[src/rtl/nabp_sinogram_loader.sv]
// rtl/nabp_sinogram_loader.sv - streams a host sinogram into sinogram RAM, then kicks the NABP core and reports completion
module nabp_sinogram_loader #(
    parameter int DATA_WIDTH   = 12,
    parameter int ANGLE_WIDTH  = 7,
    parameter int SHIFT_WIDTH  = 8,
    parameter int NO_OF_ANGLES = 128,
    parameter int NO_OF_SHIFTS = 256
) (
    input  logic                              clk,
    input  logic                              reset_n,
    input  logic                              host_start,
    input  logic [DATA_WIDTH-1:0]             host_val,
    input  logic                              host_valid,
    output logic                              host_ready,
    output logic                              ram_we,
    output logic [ANGLE_WIDTH+SHIFT_WIDTH-1:0] ram_waddr,
    output logic [DATA_WIDTH-1:0]             ram_wdata,
    output logic                              nabp_kick,
    input  logic                              nabp_done,
    output logic                              busy,
    output logic                              done
);

    localparam logic [ANGLE_WIDTH-1:0] ANGLE_LAST = ANGLE_WIDTH'(NO_OF_ANGLES - 1);
    localparam logic [SHIFT_WIDTH-1:0] SHIFT_LAST = SHIFT_WIDTH'(NO_OF_SHIFTS - 1);

    typedef enum logic [2:0] {
        S_IDLE,
        S_LOAD,
        S_FLUSH,
        S_KICK,
        S_WAIT,
        S_FINISH
    } state_t;

    state_t                   state_q;
    state_t                   state_d;
    logic [ANGLE_WIDTH-1:0]   angle_q;
    logic [SHIFT_WIDTH-1:0]   shift_q;
    logic                     handshake;
    logic                     last_shift;
    logic                     last_sample;

    // host_ready is only ever high in LOAD; the state term keeps the handshake self-evidently local
    assign handshake   = (state_q == S_LOAD) && host_valid && host_ready;
    assign last_shift  = (shift_q == SHIFT_LAST);
    assign last_sample = last_shift && (angle_q == ANGLE_LAST);

    always_comb begin
        state_d = state_q;
        case (state_q)
            S_IDLE:   if (host_start) state_d = S_LOAD;
            S_LOAD:   if (handshake && last_sample) state_d = S_FLUSH;
            S_FLUSH:  state_d = S_KICK;
            S_KICK:   state_d = S_WAIT;
            S_WAIT:   if (nabp_done) state_d = S_FINISH;
            S_FINISH: state_d = S_IDLE;
            default:  state_d = S_IDLE;
        endcase
    end

    // Status outputs are registered from the next state so they line up with the state they describe
    always_ff @(posedge clk) begin
        if (!reset_n) begin
            state_q    <= S_IDLE;
            host_ready <= 1'b0;
            nabp_kick  <= 1'b0;
            done       <= 1'b0;
            busy       <= 1'b0;
        end else begin
            state_q    <= state_d;
            host_ready <= (state_d == S_LOAD);
            nabp_kick  <= (state_d == S_KICK);
            done       <= (state_d == S_FINISH);
            busy       <= (state_d != S_IDLE);
        end
    end

    always_ff @(posedge clk) begin
        if (!reset_n) begin
            ram_we    <= 1'b0;
            ram_waddr <= '0;
            ram_wdata <= '0;
            angle_q   <= '0;
            shift_q   <= '0;
        end else begin
            ram_we <= handshake;
            if (handshake) begin
                ram_waddr <= {angle_q, shift_q};
                ram_wdata <= host_val;
            end
            if (state_q == S_IDLE && host_start) begin
                angle_q <= '0;
                shift_q <= '0;
            end else if (handshake) begin
                if (last_shift) begin
                    shift_q <= '0;
                    angle_q <= last_sample ? '0 : angle_q + ANGLE_WIDTH'(1);
                end else begin
                    shift_q <= shift_q + SHIFT_WIDTH'(1);
                end
            end
        end
    end

endmodule
[config.mk]
export PLATFORM = ihp-sg13g2
export DESIGN_NAME = nabp_sinogram_loader
export DESIGN_NICKNAME = d
export VERILOG_FILES = /design/src/rtl/nabp_sinogram_loader.sv
export SDC_FILE = /design/constraint.sdc
export NUM_CORES = 1
export LEC_CHECK = 0
export BUFFER_PORTS_ARGS = -buffer_cell sg13g2_buf_2
export CAP_MARGIN = 10
export CORE_MARGIN = 25
export CORE_UTILIZATION = 55
export CTS_CLUSTER_SIZE = 7
export DETAILED_ROUTE_END_ITERATION = 10
export PLACE_DENSITY = 0.9
export SLEW_MARGIN = 5
export SYNTH_ARGS = -nofsm -noshare
export SYNTH_HDL_FRONTEND = slang
export SYNTH_SLANG_ARGS = --single-unit
[constraint.sdc]
create_clock -name clk -period 1.2 [get_ports clk]
set_input_delay 0.24 -clock clk [delete_from_list [all_inputs] [get_ports clk]]
set_output_delay 0.24 -clock clk [all_outputs]
set_load 0.01 [all_outputs]
[ihp-sg13g2_excerpts/config.mk]
# Excerpt of ihp-sg13g2/config.mk
# A value set with ?= is a default, which the design's own settings replace.
export DONT_USE_CELLS += \
sg13g2_lgcp_1 \
sg13g2_sighold \
sg13g2_slgcp_1 \
sg13g2_dfrbp_2
export MIN_ROUTING_LAYER    ?= Metal2
export MAX_ROUTING_LAYER    ?= Metal5
[ihp-sg13g2_excerpts/tech.lef]
# Excerpt of ihp-sg13g2/lef/sg13g2_tech.lef
LAYER Metal2
  TYPE ROUTING ;
  DIRECTION VERTICAL ;
  PITCH 0.48 ;
  WIDTH 0.20 ;
END Metal2
LAYER Metal3
  TYPE ROUTING ;
  DIRECTION HORIZONTAL ;
  PITCH 0.42 ;
  WIDTH 0.20 ;
END Metal3
LAYER Metal4
  TYPE ROUTING ;
  DIRECTION VERTICAL ;
  PITCH 0.48 ;
  WIDTH 0.20 ;
END Metal4
LAYER Metal5
  TYPE ROUTING ;
  DIRECTION HORIZONTAL ;
  PITCH 0.42 ;
  WIDTH 0.20 ;
END Metal5
# Excerpt of ihp-sg13g2/lef/sg13g2_stdcell.lef
SITE CoreSite
  CLASS CORE ;
  SIZE 0.48 BY 3.78 ;
END CoreSite
[ihp-sg13g2_excerpts/setRC.tcl]
# Excerpt of ihp-sg13g2/setRC.tcl
# Resistance in kohm and capacitance in pF, per um of wire. Final timing uses extracted values instead.
set_layer_rc -layer Metal2 -resistance 2.53519E-03 -capacitance 1.69121E-04
set_layer_rc -layer Metal3 -resistance 1.54329E-03 -capacitance 1.82832E-04
set_layer_rc -layer Metal4 -resistance 6.31424E-04 -capacitance 1.66454E-04
set_layer_rc -layer Metal5 -resistance 6.84051E-04 -capacitance 8.57431E-05
set_wire_rc -signal -resistance 2.07259E-03 -capacitance 1.73072E-04
set_wire_rc -clock -resistance 2.48603E-03 -capacitance 1.44812E-04
[ihp-sg13g2_excerpts/cells.lib]
/* Parts of the Liberty data used for synthesis and timing (excerpt, values as in the source).
   Cells: for some kinds of gate, the type with the most total area after synthesis of the first
   run. Some cells of the worst setup path after layout of the first run are included. Delay tables
   are given for some arcs of that path. The other tables are samples, cut to their first index
   points. Everything else is left out. */
/* ihp-sg13g2/lib/sg13g2_stdcell_typ_1p20V_25C.lib */
library (sg13g2_stdcell_typ_1p20V_25C) {
  delay_model : table_lookup;
  capacitive_load_unit (1,pf);
  leakage_power_unit : "1pW";
  time_unit : "1ns";
  voltage_unit : "1V";
  nom_temperature : 25;
  nom_voltage : 1.2;
  operating_conditions (sg13g2_stdcell_typ_1p20V_25C) {
    process : 1;
    temperature : 25;
    voltage : 1.2;
  }
  power_lut_template (POWER_7x7ds1) {
    variable_1 : input_transition_time;
    variable_2 : total_output_net_capacitance;
  }
  lu_table_template (TIMING_DELAY_7x7ds1) {
    variable_1 : input_net_transition;
    variable_2 : total_output_net_capacitance;
  }
  power_lut_template (passive_POWER_7x1ds1) {
    variable_1 : input_transition_time;
  }
  cell (sg13g2_a21oi_1) {
    area : 9.072;
    cell_leakage_power : 114.477;
    pin (Y) {
      direction : "output";
      function : "!((A1*A2)+B1)";
      internal_power () {
        related_pin : "B1";
        rise_power (POWER_7x7ds1) {
          index_1 ("0.0186, 0.0966");
          index_2 ("0.001, 0.0234");
          values ( \
            "0.00220478, 0.00264468", \
            "0.00214634, 0.00240001" \
          );
        }
      }
    }
    pin (A1) {
      direction : "input";
      capacitance : 0.00301392;
    }
    pin (A2) {
      direction : "input";
      capacitance : 0.00304949;
    }
    pin (B1) {
      direction : "input";
      capacitance : 0.00287829;
    }
  }
  cell (sg13g2_buf_2) {
    area : 9.072;
    pin (X) {
      direction : "output";
      function : "A";
      timing () {
        related_pin : "A";
        timing_sense : positive_unate;
        timing_type : combinational;
        cell_fall (TIMING_DELAY_7x7ds1) {
          index_1 ("0.0186, 0.0966, 0.174, 0.3294, 0.6408, 1.263, 2.5074");
          index_2 ("0.001, 0.0468, 0.078, 0.1296, 0.216, 0.36, 0.6");
          values ( \
            "0.0610477, 0.122568, 0.157706, 0.215185, 0.311077, 0.470558, 0.736255", \
            "0.0973287, 0.160149, 0.195372, 0.252816, 0.348678, 0.508213, 0.773823", \
            "0.121182, 0.185907, 0.221283, 0.278717, 0.374545, 0.533945, 0.799671", \
            "0.154834, 0.224317, 0.259635, 0.317004, 0.4127, 0.572011, 0.837483", \
            "0.200369, 0.278554, 0.314848, 0.371552, 0.466412, 0.625818, 0.890958", \
            "0.25536, 0.348347, 0.386094, 0.442896, 0.537948, 0.696205, 0.961124", \
            "0.323575, 0.436744, 0.478766, 0.539276, 0.635419, 0.794093, 1.05872" \
          );
        }
      }
    }
    pin (A) {
      direction : "input";
      capacitance : 0.00261926;
    }
  }
  cell (sg13g2_dfrbpq_1) {
    area : 48.9888;
    cell_leakage_power : 510.516;
    pin (Q) {
      direction : "output";
      function : "IQ";
    }
    pin (CLK) {
      direction : "input";
      capacitance : 0.00276968;
      internal_power () {
        rise_power (passive_POWER_7x1ds1) {
          index_1 ("0.0186, 0.0966, 0.174");
          values ( \
            "0.0110468, 0.0106605, 0.0106869" \
          );
        }
      }
    }
    pin (D) {
      direction : "input";
      capacitance : 0.00141962;
    }
    pin (RESET_B) {
      direction : "input";
      capacitance : 0.00508666;
    }
    ff (IQ,IQN) {
      clear : "RESET_B'";
      clocked_on : "CLK";
      next_state : "D";
    }
  }
  cell (sg13g2_nand2b_1) {
    area : 9.072;
    cell_leakage_power : 128.618;
    pin (Y) {
      direction : "output";
      function : "!(!A_N*B)";
    }
    pin (A_N) {
      direction : "input";
      capacitance : 0.00224218;
    }
    pin (B) {
      direction : "input";
      capacitance : 0.00302537;
    }
  }
  cell (sg13g2_nor2_2) {
    area : 10.8864;
    pin (Y) {
      direction : "output";
      function : "!(A+B)";
      timing () {
        related_pin : "B";
        timing_sense : negative_unate;
        timing_type : combinational;
        cell_rise (TIMING_DELAY_7x7ds1) {
          index_1 ("0.0186, 0.0966, 0.174, 0.3294, 0.6408, 1.263, 2.5074");
          index_2 ("0.001, 0.0234, 0.039, 0.0648, 0.108, 0.18, 0.3");
          values ( \
            "0.0310609, 0.0993172, 0.144975, 0.219761, 0.344584, 0.552478, 0.899323", \
            "0.0515849, 0.133242, 0.179925, 0.255235, 0.380412, 0.588677, 0.935714", \
            "0.062146, 0.161613, 0.212425, 0.289809, 0.415365, 0.623506, 0.970105", \
            "0.0767924, 0.204997, 0.266687, 0.354271, 0.486423, 0.696637, 1.04305", \
            "0.0960221, 0.26652, 0.346924, 0.456857, 0.612191, 0.839146, 1.19266", \
            "0.121341, 0.34647, 0.454533, 0.599503, 0.797765, 1.07213, 1.46405", \
            "0.153764, 0.45101, 0.594452, 0.790402, 1.05603, 1.41106, 1.90204" \
          );
        }
      }
    }
    pin (A) {
      direction : "input";
      capacitance : 0.00580332;
    }
    pin (B) {
      direction : "input";
      capacitance : 0.00560432;
    }
  }
}
# --- Word-level counts from Yosys, hierarchy flattened ---
# Index checks and enable logic that the tools add are counted.
word_totals:
  out_inout_bits: 32
  word_cells: 37
  inputBits: 17
  reg_bits: 50
op_classes:
  reduce_logical: 9
  n_bitwise: 1
  n_mux: 6
  n_eq_ne: 9
  add_sub_neg: 2
op_table:
  columns: ["cell", "n"]
  rows:
  - ["$pmux W3 S5", 1]
  - ["$eq A3 B2 Y1 const B", 3]
  - ["$mux W3", 3]
  - ["$add A8 B1 Y8 const B", 1]
  - ["$eq A8 B8 Y1 const B", 1]
  - ["$mux W8", 1]
  - ["$add A7 B1 Y7 const B", 1]
  - ["$eq A7 B7 Y1 const B", 1]
  - ["$mux W7", 1]
  - ["$eq A3 B1 Y1 const B", 2]
  - ["$eq A3 B3 Y1 const B", 2]
  - ["$logic_and A1 B1 Y1", 5]
  - ["$logic_not A3 Y1", 1]
  - ["$reduce_bool A3 Y1", 1]
  - ["$reduce_and A2 Y1", 1]
  - ["$reduce_or A2 Y1", 1]
  - ["$not A1 Y1", 1]

# --- Longest topological paths before layout ---
# Gate-level depths: netlist of the first run.
depth:
  word_depth: 7
  depth_mapped: 6
  ltp_nobuf: 4

# --- Least setup slack after synthesis of the first run ---
# OpenSTA, ideal clock, no wires.
synth_timing:
  path_kind: "reg2reg"
  startpoint: "reg state_q[0]"
  endpoint: "reg angle_q[5]"
  period_less_slack_ps: 1031
  stages_incl_launch_ff: 6
  path_slack_ps: 169
  path_buffers: 1
  setup_time_ps: 122
  required_time_ps: 1078
  arrival_ps: 909
  cell_sequence: "dfrbpq_1 > and4_1 > nand3_1 > buf_4 > nor4_2 > mux2_1"
synth_via:
  elab_chain_len: 4
  word_cells_on_any_way: 7
  classes_between: "eq/ne (1); reduce/logical (6)"
synth_lines:
  columns: ["element", "line_no", "source"]
  rows:
  - ["from (decl)", "36", "state_t state_q;"]
  - ["from (signal assigned)", "71", "state_q <= state_d;"]
  - ["$eq A3 B1 Y1", "45", "assign handshake = (state_q == S_LOAD) && host_valid && host_ready;"]
  - ["$logic_and A1 B1 Y1 (2 in series)", "45", null]
  - ["$reduce_and A2 Y1 (no line)", null, null]
  - ["to (signal assigned)", "98", "angle_q <= last_sample ? '0 : angle_q + ANGLE_WIDTH'(1);"]
  - ["to (decl)", "38", "logic [ANGLE_WIDTH-1:0] angle_q;"]
# Parallel ways exist; a longest one is shown, timed or not.
# A chain may end at the register's enable or synchronous reset.

# --- Worst setup path in the final report of the first run ---
layout_timing:
  startpoint: "reg state_q[2]"
  endpoint: "reg angle_q[5]"
# The elaborated chain is that of the path after synthesis.

# --- The excerpt's cells in the synthesized netlist of the first run ---
synth_cell_usage:
  columns: ["lib_cell", "n", "total_area_um2"]
  rows:
  - ["dfrbpq_1", 50, 2449.4]
  - ["a21oi_1", 37, 335.7]
  - ["nand2b_1", 29, 263.1]
  - ["buf_2", 7, 63.5]
  - ["nor2_2", 1, 10.9]
  - ["types not in the excerpt (24)", 118, 1124.9]
  - ["total", 242, 4247.5]

# --- Slew, load and delay along the final worst setup path of the first run ---
# Loads are pin plus wire capacitance. Wire resistance can move a delay away from a plain table lookup.
layout_path_start:
  path_kind: "reg2reg"
  launch_clk_at_ns: 0.2309
layout_arcs:
  columns: ["lib_cell", "pins", "edges", "wire_delay_in_ns", "in_slew_ns", "fanout", "load_pF", "cell_delay_ns"]
  rows:
  - ["dfrbpq_1", "CLK->Q", "rise->fall", 0.0000, 0.0474, 7, 0.0289, 0.2351]
  - ["nor2_2", "B->Y", "fall->rise", 0.0003, 0.0942, 7, 0.0304, 0.1529]
  - ["nand3_1", "A->Y", "rise->fall", 0.0005, 0.1434, 2, 0.0065, 0.1184]
  - ["buf_2", "A->X", "fall->fall", 0.0000, 0.0935, 5, 0.0308, 0.1362]
  - ["nor4_2", "A->Y", "fall->rise", 0.0007, 0.0603, 1, 0.0082, 0.1681]
  - ["mux2_1", "S->X", "rise->fall", 0.0001, 0.1324, 1, 0.0037, 0.1898]
layout_capture:
  arrival_ns: 1.2332
  required_time_ns: 1.3172
  path_slack_ns: 0.0840

==> results of run 1 <==
-- layout by cell type, fill, tap and decap left out, types with 3 or more instances in the layout --
| master | count |
|---|---|
| buf_1 | 19 |
| xor2_1 | 3 |
| inv_1 | 14 |
| tiehi | 50 |
| mux2_1 | 5 |
| nand4_1 | 3 |
| a21oi_1 | 37 |
| and2_1 | 7 |
| buf_2 | 56 |
| nor3_1 | 9 |
| dfrbpq_1 | 49 |
| nand2b_1 | 29 |
| nand3_1 | 8 |
| nor2_1 | 11 |
| o21ai_1 | 7 |
| buf_4 | 10 |
| nand2_1 | 32 |
-- cells by family after synthesis --
kind of cell	count (synthesis)
and+or+nand+nor	114
buffers and inverters	22
AOI/OAI and AO/OA	45
other	1
xor gates and xnor gates	5
muxes	5
DFF	50
-- worst max path at each step --
| stage | start | end | cells after the start |
|---|---|---|---|
| floorplan | state_q[0] | angle_q[5] | 5 |
| global placement | host_valid | angle_q[5] | 6 |
| detailed placement | host_valid | angle_q[5] | 6 |
| CTS | state_q[1] | ram_waddr[3] | 6 |
| global route | state_q[2] | state_q[0] | 5 |
| finish | state_q[2] | angle_q[5] | 5 |
-- per-stage QoR --
step           power (mW)  worst slack, ns  instances  hold WS, ns  cell area [um^2]
6_report             3.08           0.0840        369        0.179              5320
5_1_grt              3.18          0.00219        369        0.157              5320
4_1_cts              3.09           0.0549        367        0.171              5290
3_5_place_dp         2.45          0.00493        352        0.296              5130
3_3_place_gp         2.45           0.0539        352        0.291              5130
2_1_floorplan        2.39            0.169        291        0.292              4600
-- final cells by class --
type                    count  share of cell area
flip-flops and latches     50               0.461
multi-input cells         169               0.303
repair buffers             77               0.129
tie cells                  50              0.0682
clock buffers               9              0.0246
inverters                   8             0.00819
clock inverters             6             0.00614
-- worst register-to-register path: cells and delay by family (launching register included) --
| family | cells | stage delay, ns |
|---|---|---|
| buffers and inverters | 1 | 0.14 |
| AND/OR/NAND/NOR | 3 | 0.44 |
| multiplexers | 1 | 0.19 |
| flip-flops | 1 | 0.24 |
-- sequential cells by signal (all words and copies together) (netlist names) --
name / count
angle_q: 7
busy: 1
done: 1
host_ready: 1
nabp_kick: 1
ram_waddr: 15
ram_wdata: 12
ram_we: 1
shift_q: 8
state_q: 3
-- what timing repair did --
action,4_1_cts,5_1_grt
endpoints found under the hold margin,0,0
endpoints found under the setup margin,0,20
resized for setup,0,6
setup buffers,0,2
-- power by group --
group	switching [mW]	internal, mW	total (mW)
combinational	0.0859	0.0619	0.148
sequential	0.00733	2.27	2.28
clock	0.358	0.291	0.650
total	0.452	2.62	3.08
-- metal layers --
layer / vias to the layer above / GRT usage / share of wire
Metal1: 1048 / - / -
Metal5: - / 0 / 0
Metal4: 0 / 0 / 0.023
Metal3: 37 / 0.0817 / 0.41
Metal2: 823 / 0.161 / 0.57
==> results.toml, run 1 <==
[status]
status = "finished clean"

[global_routing]
track_usage = 0.0584
antenna_found_initial = 0
grt_max_degree = 9
grt_pass1_wl_mm = 12.7
grt-ovfl-total = 0
grt_pass1_vias = 1952

[die]
die_w_um = 138
start_util = 0.585
nWellTaps = 0
coreArea_um2 = 7260
core.rowCount = 22
dieArea_um2 = 19000
ios = 49
die_y_um = 138

[yosys]
synth_compound_area_frac = 0.0970
ys_warn_count = 1
yosysTopAreaCell = "dfrbpq_1"
synth_area_um2 = 4250
synth_seq_cells = 50
synth_area_per_cell_um2 = 17.6
yosys.area.top_type_share = 0.577
synth_cells = 242
yosys.area_share.simple = 0.244
yosysSeqAreaShare = 0.577
synthMuxAreaShare = 0.0214
synth_comb_area_leader = "simple AND/OR/NAND/NOR gates"
synthXorXnorAreaFrac = 0.0171
synth_cell_types = 29
synth_commonest_cells = "50 x dfrbpq_1, 37 x a21oi_1, 32 x nand2_1"
synthFlopType = "dfrbpq_1"
yosysMostFrequentCell = "dfrbpq_1"
synth_area_leaders = "dfrbpq_1 58%, a21oi_1 7.9%, nand2b_1 6.2%"

[run]
max_cap_violations = 0

[setup_path]
slowest_delay_ns = 0.24
cp.required_ns = 1.32
ff2ff_path_depth = 5
reg2reg_slack_ns = 0.08
cp-end-kind = "flip-flop"
cp.arrival_ns = 1.23
r2r-end = "angle_q[5]"
critical_path_class = "flip-flop to flip-flop"
critPathMaxFanout = 7
setup.worst_path.start_class = "flip-flop"
crit_slowest_cell = "dfrbpq_1"
crit_buf_inv = 1
r2r-start = "state_q[2]"
cp_top_family = "simple AND/OR/NAND/NOR gates"
path_cells = "nor2_2 -> nand3_1 -> buf_2 -> nor4_2 -> mux2_1"

[cts]
path_clk_slew_ns = 0.05
ctsHoldBuffers = 0
cts_max_level = 3
cts_sinks = 50
clock_latency_ns = 0.23
cts_tree = "done"
cts_buffer_depth = 2
cts_buffers = 9
clock-root-buffer = "buf_4"

[sta]
period_minus_slack_ns = 1.12
slew_headroom = 0.913
finalCritPeriodShare = 0.930
finalSetupTns_ns = 0
drv_slew = 0
clock.fmax_mhz = 896
grt_setup_unrepaired = "false"
finClkSkew_ns = 0.00444
hold_viol = 0
setup_viol = 0
drv_fanout = 0
worstMarginPinSlew_ns = 0.217

[pwr]
p_leak_nw = 141
ir_drop_mv = 7.77
p_per_area_nw_per_um2 = 578

[detailed_routing]
avgViaCountPerCell = 5.17
dr_wl_metal4_um = 183
dr.pass1.iters = 4
wl_metal2_mm = 4.50
drt_iter0_markers = 127
route.detailed.drc = 0
ant_nets = 0
wl_metal3_mm = 3.19
wl_per_cell_um = 21.3
num_vias = 1908
finalWirelength_mm = 7.87

[finish]
post-route-util = 0.732
regArea_um2 = 2450
nets = 382
drive_gt1_frac = 0.201
antenna_cells = 0
synthToLayoutAreaGrowth_pct = 25.2
multiInputGateArea_um2 = 1610
n_fill_cell = 360

[placement]
place_congestion = 0.535
dp_hpwl_mm = 6.31
io_buffers = 48

[min_path]
min_path_cells = 3
min_from = "host_val[2]"
worstHoldEndpoint = "ram_wdata[2]"
holdCritPathClass = "input pin to flip-flop"
No activity file was read; power rests on OpenSTA's default activity.
==> run 2, diff against run 1 <==
- REMOVE_ABC_BUFFERS: unset -> 1
==> run 2 against run 1 <==
Compared with the run above:
- clock-buffer cell count stayed put
- sequential share of layout area is 0.17 points higher
- critical path depth is 1 higher
- clock power hardly changed
- fmax hardly changed
- core utilization is 0.32 points lower
- worst hold slack worse by 0.0010 ns
- clock skew is 0.0023 ns higher
- flip-flop and latch count stayed put
- design area is 0.44% lower
- register-to-register slack hardly changed
- via count is 2.3% lower
- largest cell class unchanged
==> results.toml, run 2 (synthesized netlist as in run 1, its figures left out) <==
[sta]
setup_viol = 0
grt_setup_unrepaired = "false"
worstMarginPinSlew_ns = 0.168
fin_ws_ns = 0.0850
clock.fmax_mhz = 897
period_minus_slack_ns = 1.11
hold_viol = 0
drv_slew = 0
finalCritPeriodShare = 0.929
finClkSkew_ns = 0.00669
slew_headroom = 0.933
drv_fanout = 0

[setup_path]
critPathMaxFanout = 8
critical_path_class = "flip-flop to flip-flop"
cp.required_ns = 1.30
r2r-start = "shift_q[5]"
ff2ff_path_depth = 6
r2r-end = "angle_q[1]"
reg2reg_slack_ns = 0.09
cp.arrival_ns = 1.22
setup.worst_path.start_class = "flip-flop"
cp-end-kind = "flip-flop"

[pwr]
p_per_area_nw_per_um2 = 579
ir_drop_mv = 3.31
p_leak_nw = 147

[placement]
dpl_cell_area_um2 = 5130
dp_slack_ns = 0.00834
place_congestion = 0.501
io_buffers = 48
dp_cells = 352
dp_hpwl_mm = 6.20

[detailed_routing]
avgViaCountPerCell = 5.08
route.detailed.drc = 0
drt_iter0_markers = 101
ant_nets = 0
wl_per_cell_um = 20.7
finalWirelength_mm = 7.59
num_vias = 1865
dr.pass1.iters = 4

[finish]
largestRegisters = "ram_waddr x15, ram_wdata x12, shift_q x8"
post-route-util = 0.729
layout_commonest_cell = "buf_2"
synthToLayoutAreaGrowth_pct = 24.6
instances_no_fill = 367
drive_gt1_frac = 0.188
largest_register = "ram_waddr"
antenna_cells = 0
nets = 380
final_cell_mix = "53 x buf_2, 50 x dfrbpq_1, 50 x tiehi"
fin_area_um2 = 5290
largest_reg_flops = 15

[min_path]
holdCritPathClass = "input pin to flip-flop"
worstHoldEndpoint = "ram_we"
min_from = "reset_n"
min_path_cells = 2

[global_routing]
antenna_found_initial = 0
grt_pass1_wl_mm = 12.1
grt-ovfl-total = 0
grt_pass1_vias = 1853
grt_max_degree = 9
track_usage = 0.0551

[cts]
cts_buffers = 9
ctsResizeCount = 0
clock_latency_ns = 0.23
path_clk_slew_ns = 0.05
clock-root-buffer = "buf_4"
ctsHoldBuffers = 0
cts_buffer_depth = 2
cts_sinks = 50
postCtsSetupRepairBufs = 0
cts_max_level = 3
cts_tree = "done"

[run]
max_cap_violations = 0

[status]
status = "finished clean"

[die]
core.rowCount = 22
nWellTaps = 0
ios = 49
start_util = 0.585
die_w_um = 138
dieArea_um2 = 19000
coreArea_um2 = 7260
die_y_um = 138
## run 2: cell count changes in the layout (fill, tap and decap cells not counted)
cell      before  now
a21o_1         0    1
a21o_2         1    0
buf_1         19   20
buf_2         56   53
dfrbpq_1      49   50
dfrbpq_2       1    0
## run 2: metrics by stage
step / hold WS [ns] / TNS (ns) / power (mW)
2_1_floorplan: 0.292 / -1.30 / 2.39
3_3_place_gp: 0.291 / 0 / 2.44
4_1_cts: 0.165 / 0 / 3.09
6_report: 0.178 / 0 / 3.07
3_5_place_dp: 0.296 / 0 / 2.45
5_1_grt: 0.151 / 0 / 3.16
## run 2: metal layers
metal	GRT usage	up-vias	wire (um)
Metal1	-	1046	-
Metal2	0.151	770	4400
Metal3	0.0774	49	2970
Metal4	0	0	218
Metal5	0	-	0
## run 2: how the worst max path moves through the flow
stage | start | end | cells past startpoint
global route | state_q[2] | ram_waddr[1] | 6
global placement | host_valid | angle_q[5] | 6
CTS | shift_q[5] | angle_q[1] | 6
floorplan | state_q[2] | ram_waddr[0] | 4
finish | shift_q[5] | angle_q[1] | 6
detailed placement | host_valid | angle_q[4] | 6
## run 2: area by class of cell
class / count / area, um^2
Clock buffer: 9 / 131
Clock inverter: 6 / 32.7
Fill cell: 346 / 1970
Inverter: 8 / 43.5
Multi-Input combinational cell: 169 / 1610
Sequential cell: 50 / 2450
Tie cell: 50 / 363
Timing Repair Buffer: 75 / 664
## run 2: worst max-delay path, cell delays in order (launching register included)
cell	delay, ns
dfrbpq_1	0.19
and3_1	0.16
nand4_1	0.15
buf_2	0.16
buf_1	0.09
or3_2	0.16
a21oi_1	0.09
## run 2: power breakdown
group          internal [mW]  switching (mW)
clock                  0.291           0.356
combinational         0.0581          0.0844
sequential              2.27         0.00619
total                   2.62           0.447
